$ cat config.mk
export PLATFORM = ihp-sg13g2
export DESIGN_NAME = rx_dma_chan_filter
export DESIGN_NICKNAME = d
export VERILOG_FILES = /design/src/rtl/rx_dma_chan_filter_pkg.sv /design/src/rtl/rx_dma_chan_filter_sat_cntr.sv /design/src/rtl/rx_dma_chan_filter.sv
export SDC_FILE = /design/constraint.sdc
export NUM_CORES = 1
export LEC_CHECK = 0
export BUFFER_PORTS_ARGS = -buffer_cell sg13g2_buf_2
export CAP_MARGIN = 20
export CORE_AREA = 20 20 386 389
export DETAILED_ROUTE_END_ITERATION = 10
export DIE_AREA = 0 0 406 409
export MAX_ROUTING_LAYER = Metal4
export SLEW_MARGIN = 15
export SYNTH_ARGS = -nofsm -noshare
export SYNTH_HDL_FRONTEND = slang
export SYNTH_SLANG_ARGS = --single-unit
export TNS_END_PERCENT = 30
$ cat constraint.sdc
create_clock -name CLK -period 1.8 [get_ports CLK]
set_input_delay 0.27 -clock CLK [delete_from_list [all_inputs] [get_ports CLK]]
set_output_delay 0.27 -clock CLK [all_outputs]
set_load 0.05 [all_outputs]
$ cat src/rtl/rx_dma_chan_filter_pkg.sv
// -----------------------------------------------------------------------------
// rx_dma_chan_filter_pkg
// Shared types and constants for the RX DMA channel filter:
//   - state_t        : packet-tracking FSM states
//   - sof_pos_width  : width of the SOF block index (at least 1 bit, so that
//                      REGION_SIZE = 1 still yields a legal port)
//   - META field layout of the packed input metadata {channel, hdr_meta}
// -----------------------------------------------------------------------------
package rx_dma_chan_filter_pkg;

   typedef enum logic [1:0] {
      IDLE = 2'd0,
      PASS = 2'd1,
      DROP = 2'd2
   } state_t;

   localparam int HDR_META_W   = 24;
   localparam int HDR_META_LSB = 0;
   localparam int CHAN_LSB     = 24;

   function automatic int sof_pos_width(input int region_size);
      int w;
      if (region_size > 1) begin
         w = $clog2(region_size);
      end else begin
         w = 1;
      end
      return w;
   endfunction

endpackage

$ cat src/rtl/rx_dma_chan_filter_sat_cntr.sv
// -----------------------------------------------------------------------------
// sat_cntr
// Saturating up-counter with synchronous clear.
// When clear and increment coincide, the counter restarts at 1 so that the
// event being counted in the clear cycle is not lost.
// Ports:
//   CLK, RESET : clock, synchronous active-high reset
//   i_inc      : count one event
//   i_clr      : synchronous clear
//   o_value    : current count (sticks at all-ones)
// -----------------------------------------------------------------------------
module sat_cntr #(
   parameter int WIDTH = 32
)(
   input  logic             CLK,
   input  logic             RESET,
   input  logic             i_inc,
   input  logic             i_clr,
   output logic [WIDTH-1:0] o_value
);

   localparam logic [WIDTH-1:0] ONE = {{(WIDTH-1){1'b0}}, 1'b1};

   logic [WIDTH-1:0] r_value;

   // counter register: clear wins over hold, increment stops at all-ones
   always_ff @(posedge CLK) begin
      if (RESET) begin
         r_value <= '0;
      end else if (i_clr) begin
         r_value <= i_inc ? ONE : '0;
      end else if (i_inc && (r_value != '1)) begin
         r_value <= r_value + ONE;
      end else begin
         r_value <= r_value;
      end
   end

   assign o_value = r_value;

endmodule

$ cat src/rtl/rx_dma_chan_filter.sv
// -----------------------------------------------------------------------------
// rx_dma_chan_filter
// Sits in front of the RX DMA on the user MFB path (single region). Splits the
// packed metadata into channel and 24-bit header metadata, drops whole packets
// addressed to invalid or disabled channels, counts passed/dropped packets
// (saturating) and presents the surviving words through one registered stage
// with full backpressure.
// Ports:
//   CLK, RESET                  : clock, synchronous active-high reset
//   RX_MFB_*                    : input MFB word, META = {channel, hdr_meta}
//   RX_MFB_DST_RDY              : input ready (free or draining output stage)
//   TX_MFB_DATA/SOF_POS/EOF_POS/SOF/EOF : registered copy of a forwarded word
//   TX_MFB_META_CHAN/HDR_META   : metadata latched at the packet's SOF
//   TX_MFB_SRC_RDY/DST_RDY      : output valid / downstream ready
//   CHAN_ENABLE                 : per-channel enable, sampled at SOF only
//   CNT_CLR                     : synchronous clear of both counters
//   PASS_CNT / DROP_CNT         : forwarded / dropped packet counters
// -----------------------------------------------------------------------------
module rx_dma_chan_filter
   import rx_dma_chan_filter_pkg::*;
#(
   parameter int REGION_SIZE = 8,
   parameter int BLOCK_SIZE  = 8,
   parameter int ITEM_WIDTH  = 8,
   parameter int CHANNELS    = 16,
   parameter int CNTRS_WIDTH = 32
)(
   input  logic                                          CLK,
   input  logic                                          RESET,

   input  logic [REGION_SIZE*BLOCK_SIZE*ITEM_WIDTH-1:0]  RX_MFB_DATA,
   input  logic [HDR_META_W+$clog2(CHANNELS)-1:0]        RX_MFB_META,
   input  logic [sof_pos_width(REGION_SIZE)-1:0]         RX_MFB_SOF_POS,
   input  logic [$clog2(REGION_SIZE*BLOCK_SIZE)-1:0]     RX_MFB_EOF_POS,
   input  logic                                          RX_MFB_SOF,
   input  logic                                          RX_MFB_EOF,
   input  logic                                          RX_MFB_SRC_RDY,
   output logic                                          RX_MFB_DST_RDY,

   output logic [REGION_SIZE*BLOCK_SIZE*ITEM_WIDTH-1:0]  TX_MFB_DATA,
   output logic [$clog2(CHANNELS)-1:0]                   TX_MFB_META_CHAN,
   output logic [HDR_META_W-1:0]                         TX_MFB_META_HDR_META,
   output logic [sof_pos_width(REGION_SIZE)-1:0]         TX_MFB_SOF_POS,
   output logic [$clog2(REGION_SIZE*BLOCK_SIZE)-1:0]     TX_MFB_EOF_POS,
   output logic                                          TX_MFB_SOF,
   output logic                                          TX_MFB_EOF,
   output logic                                          TX_MFB_SRC_RDY,
   input  logic                                          TX_MFB_DST_RDY,

   input  logic [CHANNELS-1:0]                           CHAN_ENABLE,
   input  logic                                          CNT_CLR,
   output logic [CNTRS_WIDTH-1:0]                        PASS_CNT,
   output logic [CNTRS_WIDTH-1:0]                        DROP_CNT
);

   localparam int DATA_W    = REGION_SIZE*BLOCK_SIZE*ITEM_WIDTH;
   localparam int CHAN_W    = $clog2(CHANNELS);
   localparam int SOF_POS_W = sof_pos_width(REGION_SIZE);
   localparam int EOF_POS_W = $clog2(REGION_SIZE*BLOCK_SIZE);
   // enable vector widened to every encodable channel number; the extra
   // entries are zero so channels >= CHANNELS read as disabled
   localparam int EN_EXT_W  = 2**CHAN_W;

   state_t                 r_state;
   state_t                 w_next_state;

   logic                   r_out_vld;
   logic [DATA_W-1:0]      r_data;
   logic [SOF_POS_W-1:0]   r_sof_pos;
   logic [EOF_POS_W-1:0]   r_eof_pos;
   logic                   r_sof;
   logic                   r_eof;
   logic [CHAN_W-1:0]      r_chan;
   logic [HDR_META_W-1:0]  r_hdr_meta;

   logic                   w_dst_rdy;
   logic                   w_acc;
   logic [CHAN_W-1:0]      w_chan;
   logic [HDR_META_W-1:0]  w_hdr_meta;
   logic [EN_EXT_W-1:0]    w_en_ext;
   logic                   w_drop;
   logic                   w_fwd;
   logic                   w_inc_pass;
   logic                   w_inc_drop;

   // Ready ignores the metadata: dropped words stall exactly like passed ones.
   assign w_dst_rdy  = !r_out_vld || TX_MFB_DST_RDY;
   assign w_acc      = RX_MFB_SRC_RDY && w_dst_rdy;

   assign w_chan     = RX_MFB_META[CHAN_LSB +: CHAN_W];
   assign w_hdr_meta = RX_MFB_META[HDR_META_LSB +: HDR_META_W];
   assign w_en_ext   = EN_EXT_W'(CHAN_ENABLE);
   assign w_drop     = !w_en_ext[w_chan];

   // packet-tracking state register
   always_ff @(posedge CLK) begin
      if (RESET) begin
         r_state <= IDLE;
      end else begin
         r_state <= w_next_state;
      end
   end

   // next state, forward decision and counter strobes
   always_comb begin
      w_next_state = r_state;
      w_fwd        = 1'b0;
      w_inc_pass   = 1'b0;
      w_inc_drop   = 1'b0;
      if (w_acc) begin
         if (RX_MFB_SOF) begin
            // any SOF (even inside a packet) starts a fresh decision
            w_fwd      = !w_drop;
            w_inc_pass = !w_drop;
            w_inc_drop = w_drop;
            if (RX_MFB_EOF) begin
               w_next_state = IDLE;
            end else if (w_drop) begin
               w_next_state = DROP;
            end else begin
               w_next_state = PASS;
            end
         end else begin
            case (r_state)
               PASS: begin
                  w_fwd        = 1'b1;
                  w_next_state = RX_MFB_EOF ? IDLE : PASS;
               end
               DROP: begin
                  w_next_state = RX_MFB_EOF ? IDLE : DROP;
               end
               IDLE: begin
                  // orphan word without a preceding SOF: discarded
                  w_next_state = IDLE;
               end
               default: begin
                  w_next_state = IDLE;
               end
            endcase
         end
      end else begin
         w_next_state = r_state;
      end
   end

   // output stage: load forwarded words, retire the held word when taken
   always_ff @(posedge CLK) begin
      if (RESET) begin
         r_out_vld <= 1'b0;
         r_data    <= '0;
         r_sof_pos <= '0;
         r_eof_pos <= '0;
         r_sof     <= 1'b0;
         r_eof     <= 1'b0;
      end else if (w_fwd) begin
         r_out_vld <= 1'b1;
         r_data    <= RX_MFB_DATA;
         r_sof_pos <= RX_MFB_SOF_POS;
         r_eof_pos <= RX_MFB_EOF_POS;
         r_sof     <= RX_MFB_SOF;
         r_eof     <= RX_MFB_EOF;
      end else if (TX_MFB_DST_RDY) begin
         r_out_vld <= 1'b0;
      end else begin
         r_out_vld <= r_out_vld;
      end
   end

   // metadata captured at every accepted SOF and held until the next one;
   // an accepted SOF implies the output stage is free or being drained, so
   // the held word never sees the metadata of a later packet
   always_ff @(posedge CLK) begin
      if (RESET) begin
         r_chan     <= '0;
         r_hdr_meta <= '0;
      end else if (w_acc && RX_MFB_SOF) begin
         r_chan     <= w_chan;
         r_hdr_meta <= w_hdr_meta;
      end else begin
         r_chan     <= r_chan;
         r_hdr_meta <= r_hdr_meta;
      end
   end

   sat_cntr #(
      .WIDTH   (CNTRS_WIDTH)
   ) u_pass_cntr (
      .CLK     (CLK),
      .RESET   (RESET),
      .i_inc   (w_inc_pass),
      .i_clr   (CNT_CLR),
      .o_value (PASS_CNT)
   );

   sat_cntr #(
      .WIDTH   (CNTRS_WIDTH)
   ) u_drop_cntr (
      .CLK     (CLK),
      .RESET   (RESET),
      .i_inc   (w_inc_drop),
      .i_clr   (CNT_CLR),
      .o_value (DROP_CNT)
   );

   assign RX_MFB_DST_RDY       = w_dst_rdy;
   assign TX_MFB_SRC_RDY       = r_out_vld;
   assign TX_MFB_DATA          = r_data;
   assign TX_MFB_SOF_POS       = r_sof_pos;
   assign TX_MFB_EOF_POS       = r_eof_pos;
   assign TX_MFB_SOF           = r_sof;
   assign TX_MFB_EOF           = r_eof;
   assign TX_MFB_META_CHAN     = r_chan;
   assign TX_MFB_META_HDR_META = r_hdr_meta;

endmodule

==> results of run 1 <==
-- cells in the final DEF, fill, tap and decap left out, types with 3 or more instances in the layout --
| master | instances |
|---|---|
| buf_2 | 1238 |
| nand2_1 | 1123 |
| dfrbpq_1 | 618 |
| tiehi | 618 |
| a21oi_1 | 574 |
| buf_1 | 229 |
| buf_16 | 104 |
| buf_8 | 70 |
| nor2_1 | 55 |
| buf_4 | 37 |
| xnor2_1 | 35 |
| inv_1 | 21 |
| nand4_1 | 21 |
| nor3_1 | 20 |
| nand3_1 | 20 |
| and2_1 | 16 |
| mux2_1 | 14 |
| nor4_1 | 13 |
| o21ai_1 | 11 |
| nand2b_1 | 8 |
| a221oi_1 | 8 |
| or2_1 | 6 |
| and4_1 | 6 |
| nor4_2 | 5 |
| nor2b_1 | 5 |
| or3_1 | 5 |
| a21o_1 | 5 |
| and3_1 | 4 |
| nor3_2 | 3 |
| nand3b_1 | 3 |
-- power groups by stage --
stage	Clock [mW]	Sequential [mW]	Combinational, mW
final	12.1	19.6	3.61
after detailed placement	0	19.7	3.58
after CTS	12.2	19.6	3.59
after floorplan	0	20.6	1.19
after global routing	12.7	19.6	3.86
after global placement	0	19.7	3.56
-- path summary, 6_finish.rpt --
kind	endpoint	slack, ns	cells after the start
max reg2reg	TX_MFB_DATA[134]	0.16	12
min reg2reg	TX_MFB_DATA[191]	0.29	2
max	TX_MFB_DATA[134]	0.08	14
min	TX_MFB_META_HDR_META[18]	0.10	3
-- per-layer routing --
| metal | share of wire | vias up | wire length, microns |
|---|---|---|---|
| Metal2 | 0.52 | 12150 | 83040 |
| Metal1 | - | 13300 | - |
| Metal4 | 0.032 | 0 | 5150 |
| Metal5 | 0 | - | 0 |
| Metal3 | 0.45 | 542 | 70870 |
-- state kept, by name (all words and copies together) (netlist names) --
signal and count:
TX_MFB_DATA 512, u_drop_cntr.o_value 32, u_pass_cntr.o_value 32, TX_MFB_META_HDR_META 24, TX_MFB_EOF_POS 6, TX_MFB_META_CHAN 4
TX_MFB_SOF_POS 3, r_state 2, TX_MFB_EOF 1, TX_MFB_SOF 1, TX_MFB_SRC_RDY 1
-- through the flow --
stage               cells    util  area [sq um]
finish               4910  0.5362         71160
global route         4910  0.5362         71160
CTS                  4909  0.5360         71140
detailed placement   4810  0.5024         66680
global placement     4807  0.5022         66660
floorplan            3476       -         54780
-- final cells by class --
cell class / instances / area [sq um] / area share
clock buffer: 98 / 4445 / 0.06246
inverter: 21 / 114.3 / 0.001606
multi-input combinational: 1975 / 16490 / 0.2317
sequential: 618 / 30280 / 0.4254
tie: 618 / 4485 / 0.06303
timing repair buffer: 1580 / 15350 / 0.2157
-- kinds of logic after synthesis --
group	count (synthesis)
muxes	16
buffers and inverters	265
DFF	618
AOI/OAI and AO/OA	602
xor gates and xnor gates	36
and+or+nand+nor	1321
other	1
-- timing repair --
item	4_1_cts	5_1_grt
resized for setup	1	7
endpoints found under the hold margin	0	0
pin swaps	2	3
setup endpoints to repair	11	140
setup buffers	1	1
-- tightest hold or removal path: cells and delay by family --
family                 cells  cell delay [ns]
buffers and inverters      1             0.06
AND/OR/NAND/NOR            1             0.03
AO/OA/AOI/OAI              1             0.05
==> key figures, run 1 <==
Logic synthesis
  – Cells after Synth: 2859
  – Avg Synthesized Cell Area: 17.59 sq um
  – Most common cell in the netlist: nand2_1
  – Xor/xnor cell area share of the yosys netlist: 0.01039
  – Main combinational cell family by area after synthesis: simple AND/OR/NAND/NOR gates
  – Synth Warn #: 1
  – Synthesized cell area: 50300 sq um
  – Top FF cell, synth: dfrbpq_1
  – Synth top area cells: dfrbpq_1 60%, nand2_1 16%, a21oi_1 10%, buf_8 2.7%, buf_4 1.8%
  – Simple-gate share of the synthesized area: 0.2007
  – Synth cell count leaders: 1124 x nand2_1, 618 x dfrbpq_1, 574 x a21oi_1
  – Post-synthesis compound-gate area fraction: 0.1101
  – Count of cell types in the netlist: 38
  – Sequential share of the synthesized area: 0.6019
  – Mux share of post-synthesis cell area: 0.006565
  – Share of the synthesized area in the top cell type: 0.6019
  – Post-synthesis sequential element count: 618
  – Area leader, netlist: dfrbpq_1

Global routing
  – Metal2 Use GR: 0.2940
  – Global route hottest layer: Metal2
  – GRT Total Usage: 0.1646
  – Grt ovf: 0
  – Antenna violations before repair: 0
  – Vias in the first global route: 26670
  – Largest net degree at the start of global routing: 17
  – GRT Metal4 Usage: 0.001294
  – Global-route wire length before repair: 220.1 mm
  – Metal3 usage: 0.1914

Timing
  – Clock Skew: 0.01209 ns
  – Part of the cycle the worst path needs: 0.9570
  – Setup ws final: 0.07742 ns
  – RSZ-0062 raised after global routing: no
  – Relative slew margins: 0.8692
  – Max-slew violation count: 0
  – Final Hold Vio Count: 0
  – Setup TNS: 0 ns
  – Final setup fails: 0
  – Pins over their fanout limit: 1
  – Hold slack: 0.1037 ns
  – Maximum clock rate: 580.5 MHz
  – Worst-margin pin slew: 0.3279 ns
  – Period minus WS final: 1.723 ns

Drt
  – Antenna Nets Post-Route: 0
  – DR vias/cell: 5.293
  – Final wirelength: 159.1 mm
  – DRT iter0 DRCs: 1395
  – Via Count: 25990
  – DRT Pass-1 Iters: 5
  – Routed length per instance: 32.40 microns
  – # DRC: 0

Pwr
  – Power Density: 496.4 nW/um^2
  – Sequential share of power: 0.554
  – IR drop worst, VDD: 29.67 mV
  – Power share of the clock group: 0.343
  – Overall Power: 35.33 mW
  – Comb pwr share: 0.102
  – Leakage: 4271 nW
  – Pint: 28.56 mW
  – P_sw: 6.764 mW
  – Sw frac: 0.1915

Floorplan
  – Taps Inserted: 0
  – Full die area: 166100 sq um
  – Row cnt: 96
  – Io pins: 1189
  – DIE HEIGHT: 409 microns
  – Initial Util: 0.3790
  – CORE AREA: 132700 sq um
  – Die Width: 406 microns

Clock tree
  – Root buffer cell: buf_16
  – Clock transition at path regs: 0.02 ns
  – Clock tree buffer depth: 3
  – Latest clock arrival within the worst-skew pair: 0.34 ns
  – CTS buffer count: 95
  – CTS tree: done
  – H-tree levels: 4
  – Post-cts hold buffer count: 0
  – Clock sinks: 618

Placement
  – IO Port Bufs: 1188
  – Setup WS pre-CTS: -0.4139 ns
  – Routability-driven placement congestion ratio: 0.8165
  – Detailed placer's ending HPWL: 135.2 mm

Setup path
  – Max FO, Critical Path: 8
  – CP required: 2.01 ns
  – Top cell family by delay on the critical path: buffers and inverters
  – CP Class: input port to flip-flop
  – Worst setup startpoint: RX_MFB_META[26]
  – Most used cell, CP: buf_8
  – RR Startpoint: TX_MFB_SRC_RDY
  – CP startpoint kind: input port
  – Crit end category: flip-flop
  – Critical-path cell list: buf_2, buf_8, mux2_1, mux4_1, a22oi_1, buf_8, and2_1, buf_8, buf_8, buf_8, buf_8, buf_2, nand2_1, a21oi_1
  – Crit path buffers/inverters: 8
  – Slowest cell delay on critical path: 0.26 ns
  – Slowest stage cell, crit path: mux4_1
  – WP data arrival: 1.93 ns

Final layout
  – Number of antenna diodes: 0
  – Share of cells above drive strength 1: 0.2984
  – # fillers: 7523
  – Nets: 5481
  – Area Growth Syn to Fin: 41.48%

Hold path
  – Worst min-delay path class: input port to flip-flop
  – Hold wc startpoint: RX_MFB_META[18]

Job
  – Total of max-cap violations: 0

Status
  – Failing checks: max-fanout violations
  – Outcome: complete, but fails checks
Note: power is estimated with default switching activity, not from simulation.
==> run 2: changes to the inputs <==
--- a/config.mk
+++ b/config.mk
@@ -7,10 +7,13 @@
 export LEC_CHECK = 0
 export BUFFER_PORTS_ARGS = -buffer_cell sg13g2_buf_2
 export CAP_MARGIN = 20
-export CORE_AREA = 20 20 386 389
+export CELL_PAD_IN_SITES_DETAIL_PLACEMENT = 0
+export CELL_PAD_IN_SITES_GLOBAL_PLACEMENT = 1
+export CORE_AREA = 20 20 391 394
 export DETAILED_ROUTE_END_ITERATION = 10
-export DIE_AREA = 0 0 406 409
+export DIE_AREA = 0 0 411 414
 export MAX_ROUTING_LAYER = Metal4
+export PLACE_DENSITY_LB_ADDON = 0.1
 export SLEW_MARGIN = 15
 export SYNTH_ARGS = -nofsm -noshare
 export SYNTH_HDL_FRONTEND = slang
==> key figures, run 2 (synthesis gave the netlist of run 1 again) <==
Clock tree
  – Clock tree buffer depth: 3 (unchanged)
  – H-tree levels: 4 (unchanged)
  – CTS buffer count: 95 (unchanged)
  – Post-cts hold buffer count: 0 (unchanged)
  – Root buffer cell: buf_16 (unchanged)
  – CTS resizes: 0 (was 1)
  – Setup Fix Bufs, Post-CTS: 0 (was 1)
  – Clock sinks: 618 (unchanged)
  – CTS tree: done (unchanged)
  – Clock transition at path regs: 0.03 ns (was 0.02 ns)
  – Latest clock arrival within the worst-skew pair: 0.34 ns (about the same)

Status
  – Outcome: complete, but fails checks (unchanged)
  – Failing checks: max-fanout violations (unchanged)

Final layout
  – Fin area: 70920 sq um (was 71160 sq um)
  – Nets: 5471 (was 5481)
  – Share of cells above drive strength 1: 0.3008 (was 0.2984)
  – Footprint of the multi-input gates: 16490 sq um (about the same)
  – # fillers: 8213 (was 7523)
  – Max reg flops: 512 (unchanged)
  – Reg area: 30280 sq um (unchanged)
  – Area Growth Syn to Fin: 41.00% (was 41.48%)
  – Commonest non-fill, non-tap cell in the layout: buf_2 (unchanged)
  – Number of antenna diodes: 0 (unchanged)
  – Most frequent cells in the layout: 1259 x buf_2, 1124 x nand2_1, 618 x dfrbpq_1, 618 x tiehi, 574 x a21oi_1 (was 1238 x buf_2, 1123 x nand2_1, 618 x dfrbpq_1, 618 x tiehi, 574 x a21oi_1)

Setup path
  – Critical-path cell list: nand3_1, nor2_2, nand4_1, buf_2, nor4_1, xnor2_1, nor2_1 (was buf_2, buf_8, mux2_1, mux4_1, a22oi_1, buf_8, and2_1, buf_8, buf_8, buf_8, buf_8, buf_2, nand2_1, a21oi_1)
  – CP required: 2.02 ns (was 2.01 ns)
  – Crit end category: flip-flop (unchanged)
  – Top cell family by delay on the critical path: simple AND/OR/NAND/NOR gates (was buffers and inverters)
  – CP startpoint kind: flip-flop (was input port)
  – WP data arrival: 1.82 ns (was 1.93 ns)
  – Crit path buffers/inverters: 1 (was 8)
  – Max FO, Critical Path: 7 (was 8)
  – Worst R2R Setup Slack: 0.20 ns (was 0.16 ns)
  – Slowest stage cell, crit path: nand4_1 (was mux4_1)
  – Worst R2R Path Depth: 7 (was 12)
  – RR Endpoint: u_pass_cntr.o_value[19] (was TX_MFB_DATA[134])
  – RR Startpoint: u_pass_cntr.o_value[5] (was TX_MFB_SRC_RDY)
  – Slowest cell delay on critical path: 0.27 ns (was 0.26 ns)
  – CP Class: flip-flop to flip-flop (was input port to flip-flop)

Timing
  – Hold slack: 0.1002 ns (was 0.1037 ns)
  – Period minus WS final: 1.597 ns (was 1.723 ns)
  – Part of the cycle the worst path needs: 0.8874 (was 0.9570)
  – Final Hold Vio Count: 0 (unchanged)
  – Max-slew violation count: 0 (unchanged)
  – Worst-margin pin slew: 0.3534 ns (was 0.3279 ns)
  – RSZ-0062 raised after global routing: no (unchanged)
  – Final setup fails: 0 (unchanged)
  – Clock Skew: 0.007724 ns (was 0.01209 ns)
  – Maximum clock rate: 626.1 MHz (was 580.5 MHz)
  – Relative slew margins: 0.8591 (was 0.8692)
  – Pins over their fanout limit: 1 (unchanged)
  – Setup TNS: 0 ns (unchanged)

Global routing
  – Grt ovf: 0 (unchanged)
  – Antenna violations before repair: 0 (unchanged)
  – GRT Total Usage: 0.1679 (was 0.1646)
  – Global-route wire length before repair: 226.9 mm (was 220.1 mm)
  – Vias in the first global route: 26770 (was 26670)
  – Largest net degree at the start of global routing: 17 (unchanged)

Pwr
  – Leakage: 4506 nW (was 4271 nW)
  – IR drop worst, VDD: 14.95 mV (was 29.67 mV)
  – Power Density: 498.9 nW/um^2 (was 496.4 nW/um^2)

Placement
  – Detailed placer's ending HPWL: 141.0 mm (was 135.2 mm)
  – IO Port Bufs: 1188 (unchanged)
  – Post-placement cell area: 66480 sq um (was 66680 sq um)
  – Routability-driven placement congestion ratio: 0.8531 (was 0.8165)

Floorplan
  – DIE HEIGHT: 414 microns (was 409 microns)
  – Full die area: 170200 sq um (was 166100 sq um)
  – Die Width: 411 microns (was 406 microns)
  – Row cnt: 98 (was 96)
  – Taps Inserted: 0 (unchanged)
  – CORE AREA: 137300 sq um (was 132700 sq um)
  – Initial Util: 0.3664 (was 0.3790)
  – Io pins: 1189 (unchanged)

Drt
  – Antenna Nets Post-Route: 0 (unchanged)
  – DR vias/cell: 5.200 (was 5.293)
  – Routed length per instance: 33.63 microns (was 32.40 microns)
  – DRT iter0 DRCs: 1380 (was 1395)
  – # DRC: 0 (unchanged)
  – Routed length on Metal4: 3.302 mm (was 5.150 mm)
  – WL Metal2: 84.11 mm (was 83.04 mm)
  – Final wirelength: 164.8 mm (was 159.1 mm)
  – Metal3 routed WL: 77.38 mm (was 70.87 mm)
  – Via Count: 25480 (was 25990)
  – DRT Pass-1 Iters: 5 (unchanged)

Hold path
  – Hold EP: TX_MFB_DATA[294] (was TX_MFB_META_HDR_META[18])
  – Worst min-delay path class: input port to flip-flop (unchanged)
  – Min-Delay Path Depth: 3 (unchanged)
  – Hold wc startpoint: RX_MFB_DATA[294] (was RX_MFB_META[18])

Job
  – Total of max-cap violations: 0 (unchanged)
## run 2: cell types whose count changed in the layout (fill, tap and decap cells not counted), sizes merged
cell,change
buf,-10
## run 2: tightest hold or removal path: stages
cell     delay, ns
buf_2         0.06
nand2_1       0.03
a21oi_1       0.05
## run 2: where the power goes
group	total [mW]	switching (mW)	internal (mW)
clock network	12.2	4.27	7.91
logic	3.63	2.38	1.25
registers	19.6	0.187	19.4
## run 2: final cells by class
cell class	instances	area share
Clock buffer	98	0.06268
Inverter	21	0.001612
Multi-Input combinational cell	1975	0.2324
Sequential cell	618	0.4269
Tie cell	618	0.06324
Timing Repair Buffer	1570	0.2132
## run 2: routing by layer
layer	share of wire	global-route usage
Metal3	0.47	0.2063
Metal4	0.020	0.0004189
Metal2	0.51	0.2870
Metal5	0	-
## run 2: worst max-delay path by stage
stage / cells after the start / endpoint / from
floorplan: 10 / u_pass_cntr.o_value[14] / u_pass_cntr.o_value[8]
global placement: 12 / TX_MFB_DATA[388] / RX_MFB_META[26]
detailed placement: 12 / TX_MFB_DATA[378] / RX_MFB_META[26]
CTS: 7 / u_pass_cntr.o_value[19] / u_pass_cntr.o_value[5]
global route: 7 / u_pass_cntr.o_value[19] / u_pass_cntr.o_value[5]
finish: 7 / u_pass_cntr.o_value[19] / u_pass_cntr.o_value[5]
## run 2: metrics by stage
step	power (mW)	cells	util	setup WS, ns
2_1_floorplan	21.80	3476	-	0.2317
3_3_place_gp	23.33	4802	0.4843	-0.1202
3_5_place_dp	23.34	4802	0.4843	-0.1413
4_1_cts	35.49	4900	0.5167	0.1266
5_1_grt	36.31	4900	0.5167	0.004338
6_report	35.38	4900	0.5167	0.2028
==> run 3: changes to the inputs <==
--- a/config.mk
+++ b/config.mk
@@ -5,7 +5,7 @@
 export SDC_FILE = /design/constraint.sdc
 export NUM_CORES = 1
 export LEC_CHECK = 0
-export BUFFER_PORTS_ARGS = -buffer_cell sg13g2_buf_2
+export BUFFER_PORTS_ARGS = -buffer_cell sg13g2_buf_4
 export CAP_MARGIN = 20
 export CELL_PAD_IN_SITES_DETAIL_PLACEMENT = 0
 export CELL_PAD_IN_SITES_GLOBAL_PLACEMENT = 1
==> key figures, run 3 (synthesis gave the netlist of run 1 again) <==
Status
  – Outcome: complete, but fails checks (unchanged)
  – Failing checks: max-fanout violations (unchanged)

Drt
  – Routed length per instance: 33.92 microns (was 33.63 microns)
  – Via Count: 25370 (was 25480)
  – DRT iter0 DRCs: 1308 (was 1380)
  – # DRC: 0 (unchanged)
  – DR vias/cell: 5.189 (was 5.200)
  – Antenna Nets Post-Route: 0 (unchanged)
  – DRT Pass-1 Iters: 5 (unchanged)
  – Final wirelength: 165.9 mm (was 164.8 mm)

Final layout
  – Nets: 5460 (was 5471)
  – Most frequent cells in the layout: 1229 x buf_4, 1124 x nand2_1, 618 x dfrbpq_1, 618 x tiehi, 574 x a21oi_1 (was 1259 x buf_2, 1124 x nand2_1, 618 x dfrbpq_1, 618 x tiehi, 574 x a21oi_1)
  – Share of cells above drive strength 1: 0.2978 (was 0.3008)
  – Commonest non-fill, non-tap cell in the layout: buf_4 (was buf_2)
  – Util after Layout: 0.5632 (was 0.5167)
  – Area Growth Syn to Fin: 53.70% (was 41.00%)
  – Max reg flops: 512 (unchanged)
  – Number of antenna diodes: 0 (unchanged)

Job
  – Total of max-cap violations: 0 (unchanged)

Pwr
  – Leakage: 4334 nW (was 4506 nW)
  – IR drop worst, VDD: 26.41 mV (was 14.95 mV)
  – Power Density: 464.3 nW/um^2 (was 498.9 nW/um^2)
  – Overall Power: 35.89 mW (was 35.38 mW)

Clock tree
  – CTS tree: done (unchanged)
  – H-tree levels: 4 (unchanged)
  – Setup Fix Bufs, Post-CTS: 0 (unchanged)
  – CTS buffer count: 95 (unchanged)
  – Clock sinks: 618 (unchanged)
  – CTS resizes: 0 (unchanged)
  – Root buffer cell: buf_16 (unchanged)
  – Post-cts hold buffer count: 0 (unchanged)
  – Latest clock arrival within the worst-skew pair: 0.34 ns (about the same)
  – Clock tree buffer depth: 3 (unchanged)
  – Clock transition at path regs: 0.03 ns (about the same)

Timing
  – Max-slew violation count: 0 (unchanged)
  – Final setup fails: 0 (unchanged)
  – Clock Skew: 0.009894 ns (was 0.007724 ns)
  – Setup TNS: 0 ns (unchanged)
  – Worst-margin pin slew: 0.3629 ns (was 0.3534 ns)
  – Pins over their fanout limit: 1 (unchanged)
  – Final Hold Vio Count: 0 (unchanged)
  – RSZ-0062 raised after global routing: no (unchanged)
  – Maximum clock rate: 580.4 MHz (was 626.1 MHz)
  – Period minus WS final: 1.723 ns (was 1.597 ns)
  – Part of the cycle the worst path needs: 0.9572 (was 0.8874)
  – Relative slew margins: 0.8552 (was 0.8591)

Floorplan
  – Taps Inserted: 0 (unchanged)
  – DIE HEIGHT: 414 microns (unchanged)
  – Io pins: 1189 (unchanged)
  – Full die area: 170200 sq um (unchanged)
  – Initial Util: 0.3664 (unchanged)
  – CORE AREA: 137300 sq um (unchanged)
  – Row cnt: 98 (unchanged)
  – Die Width: 411 microns (unchanged)

Hold path
  – Worst min-delay path class: input port to flip-flop (unchanged)
  – Hold EP: TX_MFB_DATA[214] (was TX_MFB_DATA[294])
  – Hold wc startpoint: RX_MFB_DATA[214] (was RX_MFB_DATA[294])
  – Min-Delay Path Depth: 3 (unchanged)

Placement
  – IO Port Bufs: 1188 (unchanged)
  – Routability-driven placement congestion ratio: 0.8497 (was 0.8531)
  – Detailed placer's ending HPWL: 142.9 mm (was 141.0 mm)

Setup path
  – Worst R2R Path Depth: 12 (was 7)
  – CP required: 2.00 ns (was 2.02 ns)
  – WP data arrival: 1.93 ns (was 1.82 ns)
  – Worst R2R Setup Slack: 0.12 ns (was 0.20 ns)
  – Crit end category: flip-flop (unchanged)
  – CP Class: input port to flip-flop (was flip-flop to flip-flop)
  – CP startpoint kind: input port (was flip-flop)
  – Max FO, Critical Path: 8 (was 7)
  – RR Endpoint: TX_MFB_DATA[491] (was u_pass_cntr.o_value[19])
  – RR Startpoint: TX_MFB_SRC_RDY (was u_pass_cntr.o_value[5])

Global routing
  – Grt ovf: 0 (unchanged)
  – Global-route wire length before repair: 230.1 mm (was 226.9 mm)
  – Largest net degree at the start of global routing: 17 (unchanged)
  – Vias in the first global route: 26580 (was 26770)
  – Antenna violations before repair: 0 (unchanged)
  – GRT Total Usage: 0.1703 (was 0.1679)
==> run 3: cell types whose count changed in the layout (fill, tap and decap cells not counted) <==
cell and change:
buf_2 -1205, buf_8 -13, buf_16 +5, buf_4 +1195, buf_1 +7
==> run 3: worst max-delay path by stage <==
stage               slack [ns]  depth (start not counted)              startpoint                 endpoint
floorplan                 0.23                         10  u_pass_cntr.o_value[8]  u_pass_cntr.o_value[14]
global placement         -0.15                         13         RX_MFB_META[26]          TX_MFB_DATA[50]
detailed placement       -0.29                         15         RX_MFB_META[26]         TX_MFB_DATA[222]
CTS                       0.09                         13          TX_MFB_SRC_RDY         TX_MFB_DATA[215]
global route              0.02                         12          TX_MFB_SRC_RDY         TX_MFB_DATA[489]
finish                    0.08                         14         RX_MFB_META[26]         TX_MFB_DATA[491]
==> run 3: report_power, final <==
| part | total (mW) | internal (mW) | switching, mW |
|---|---|---|---|
| combinational | 4.11 | 1.75 | 2.35 |
| clock | 12.2 | 7.91 | 4.29 |
| sequential | 19.6 | 19.4 | 0.210 |
| total | 35.9 | 29.0 | 6.85 |
==> run 3: worst max-delay path, stage by stage <==
cell	delay, ns
buf_4	0.09
buf_8	0.08
mux2_1	0.15
mux4_1	0.21
a22oi_1	0.14
buf_2	0.12
and2_1	0.12
buf_4	0.13
buf_8	0.10
buf_8	0.08
buf_2	0.08
buf_1	0.18
nand2_1	0.09
a21oi_1	0.07
==> run 3: layer usage <==
metal	global-route usage	wire length (microns)
Metal3	0.2068	77030
Metal2	0.2925	85100
Metal5	-	0
Metal4	0.001971	3720
==> run 3: area by class of cell <==
cell class	count	area (sq um)
inverter	21	114.3
timing repair buffer	1559	21500
clock buffer	98	4445
multi-input combinational	1975	16490
tie	618	4485
fill	7544	59960
sequential	618	30280
==> run 3: metrics by stage <==
step	area [sq um]	hold slack, ns	cells	setup slack (ns)
3_3_place_gp	72840	0.2810	4788	-0.1471
4_1_cts	77310	0.007972	4889	0.08995
3_5_place_dp	72860	0.2863	4791	-0.2896
6_report	77310	0.1013	4889	0.07713
5_1_grt	77310	0.007549	4889	0.01625
2_1_floorplan	54780	0.2805	3476	0.2317
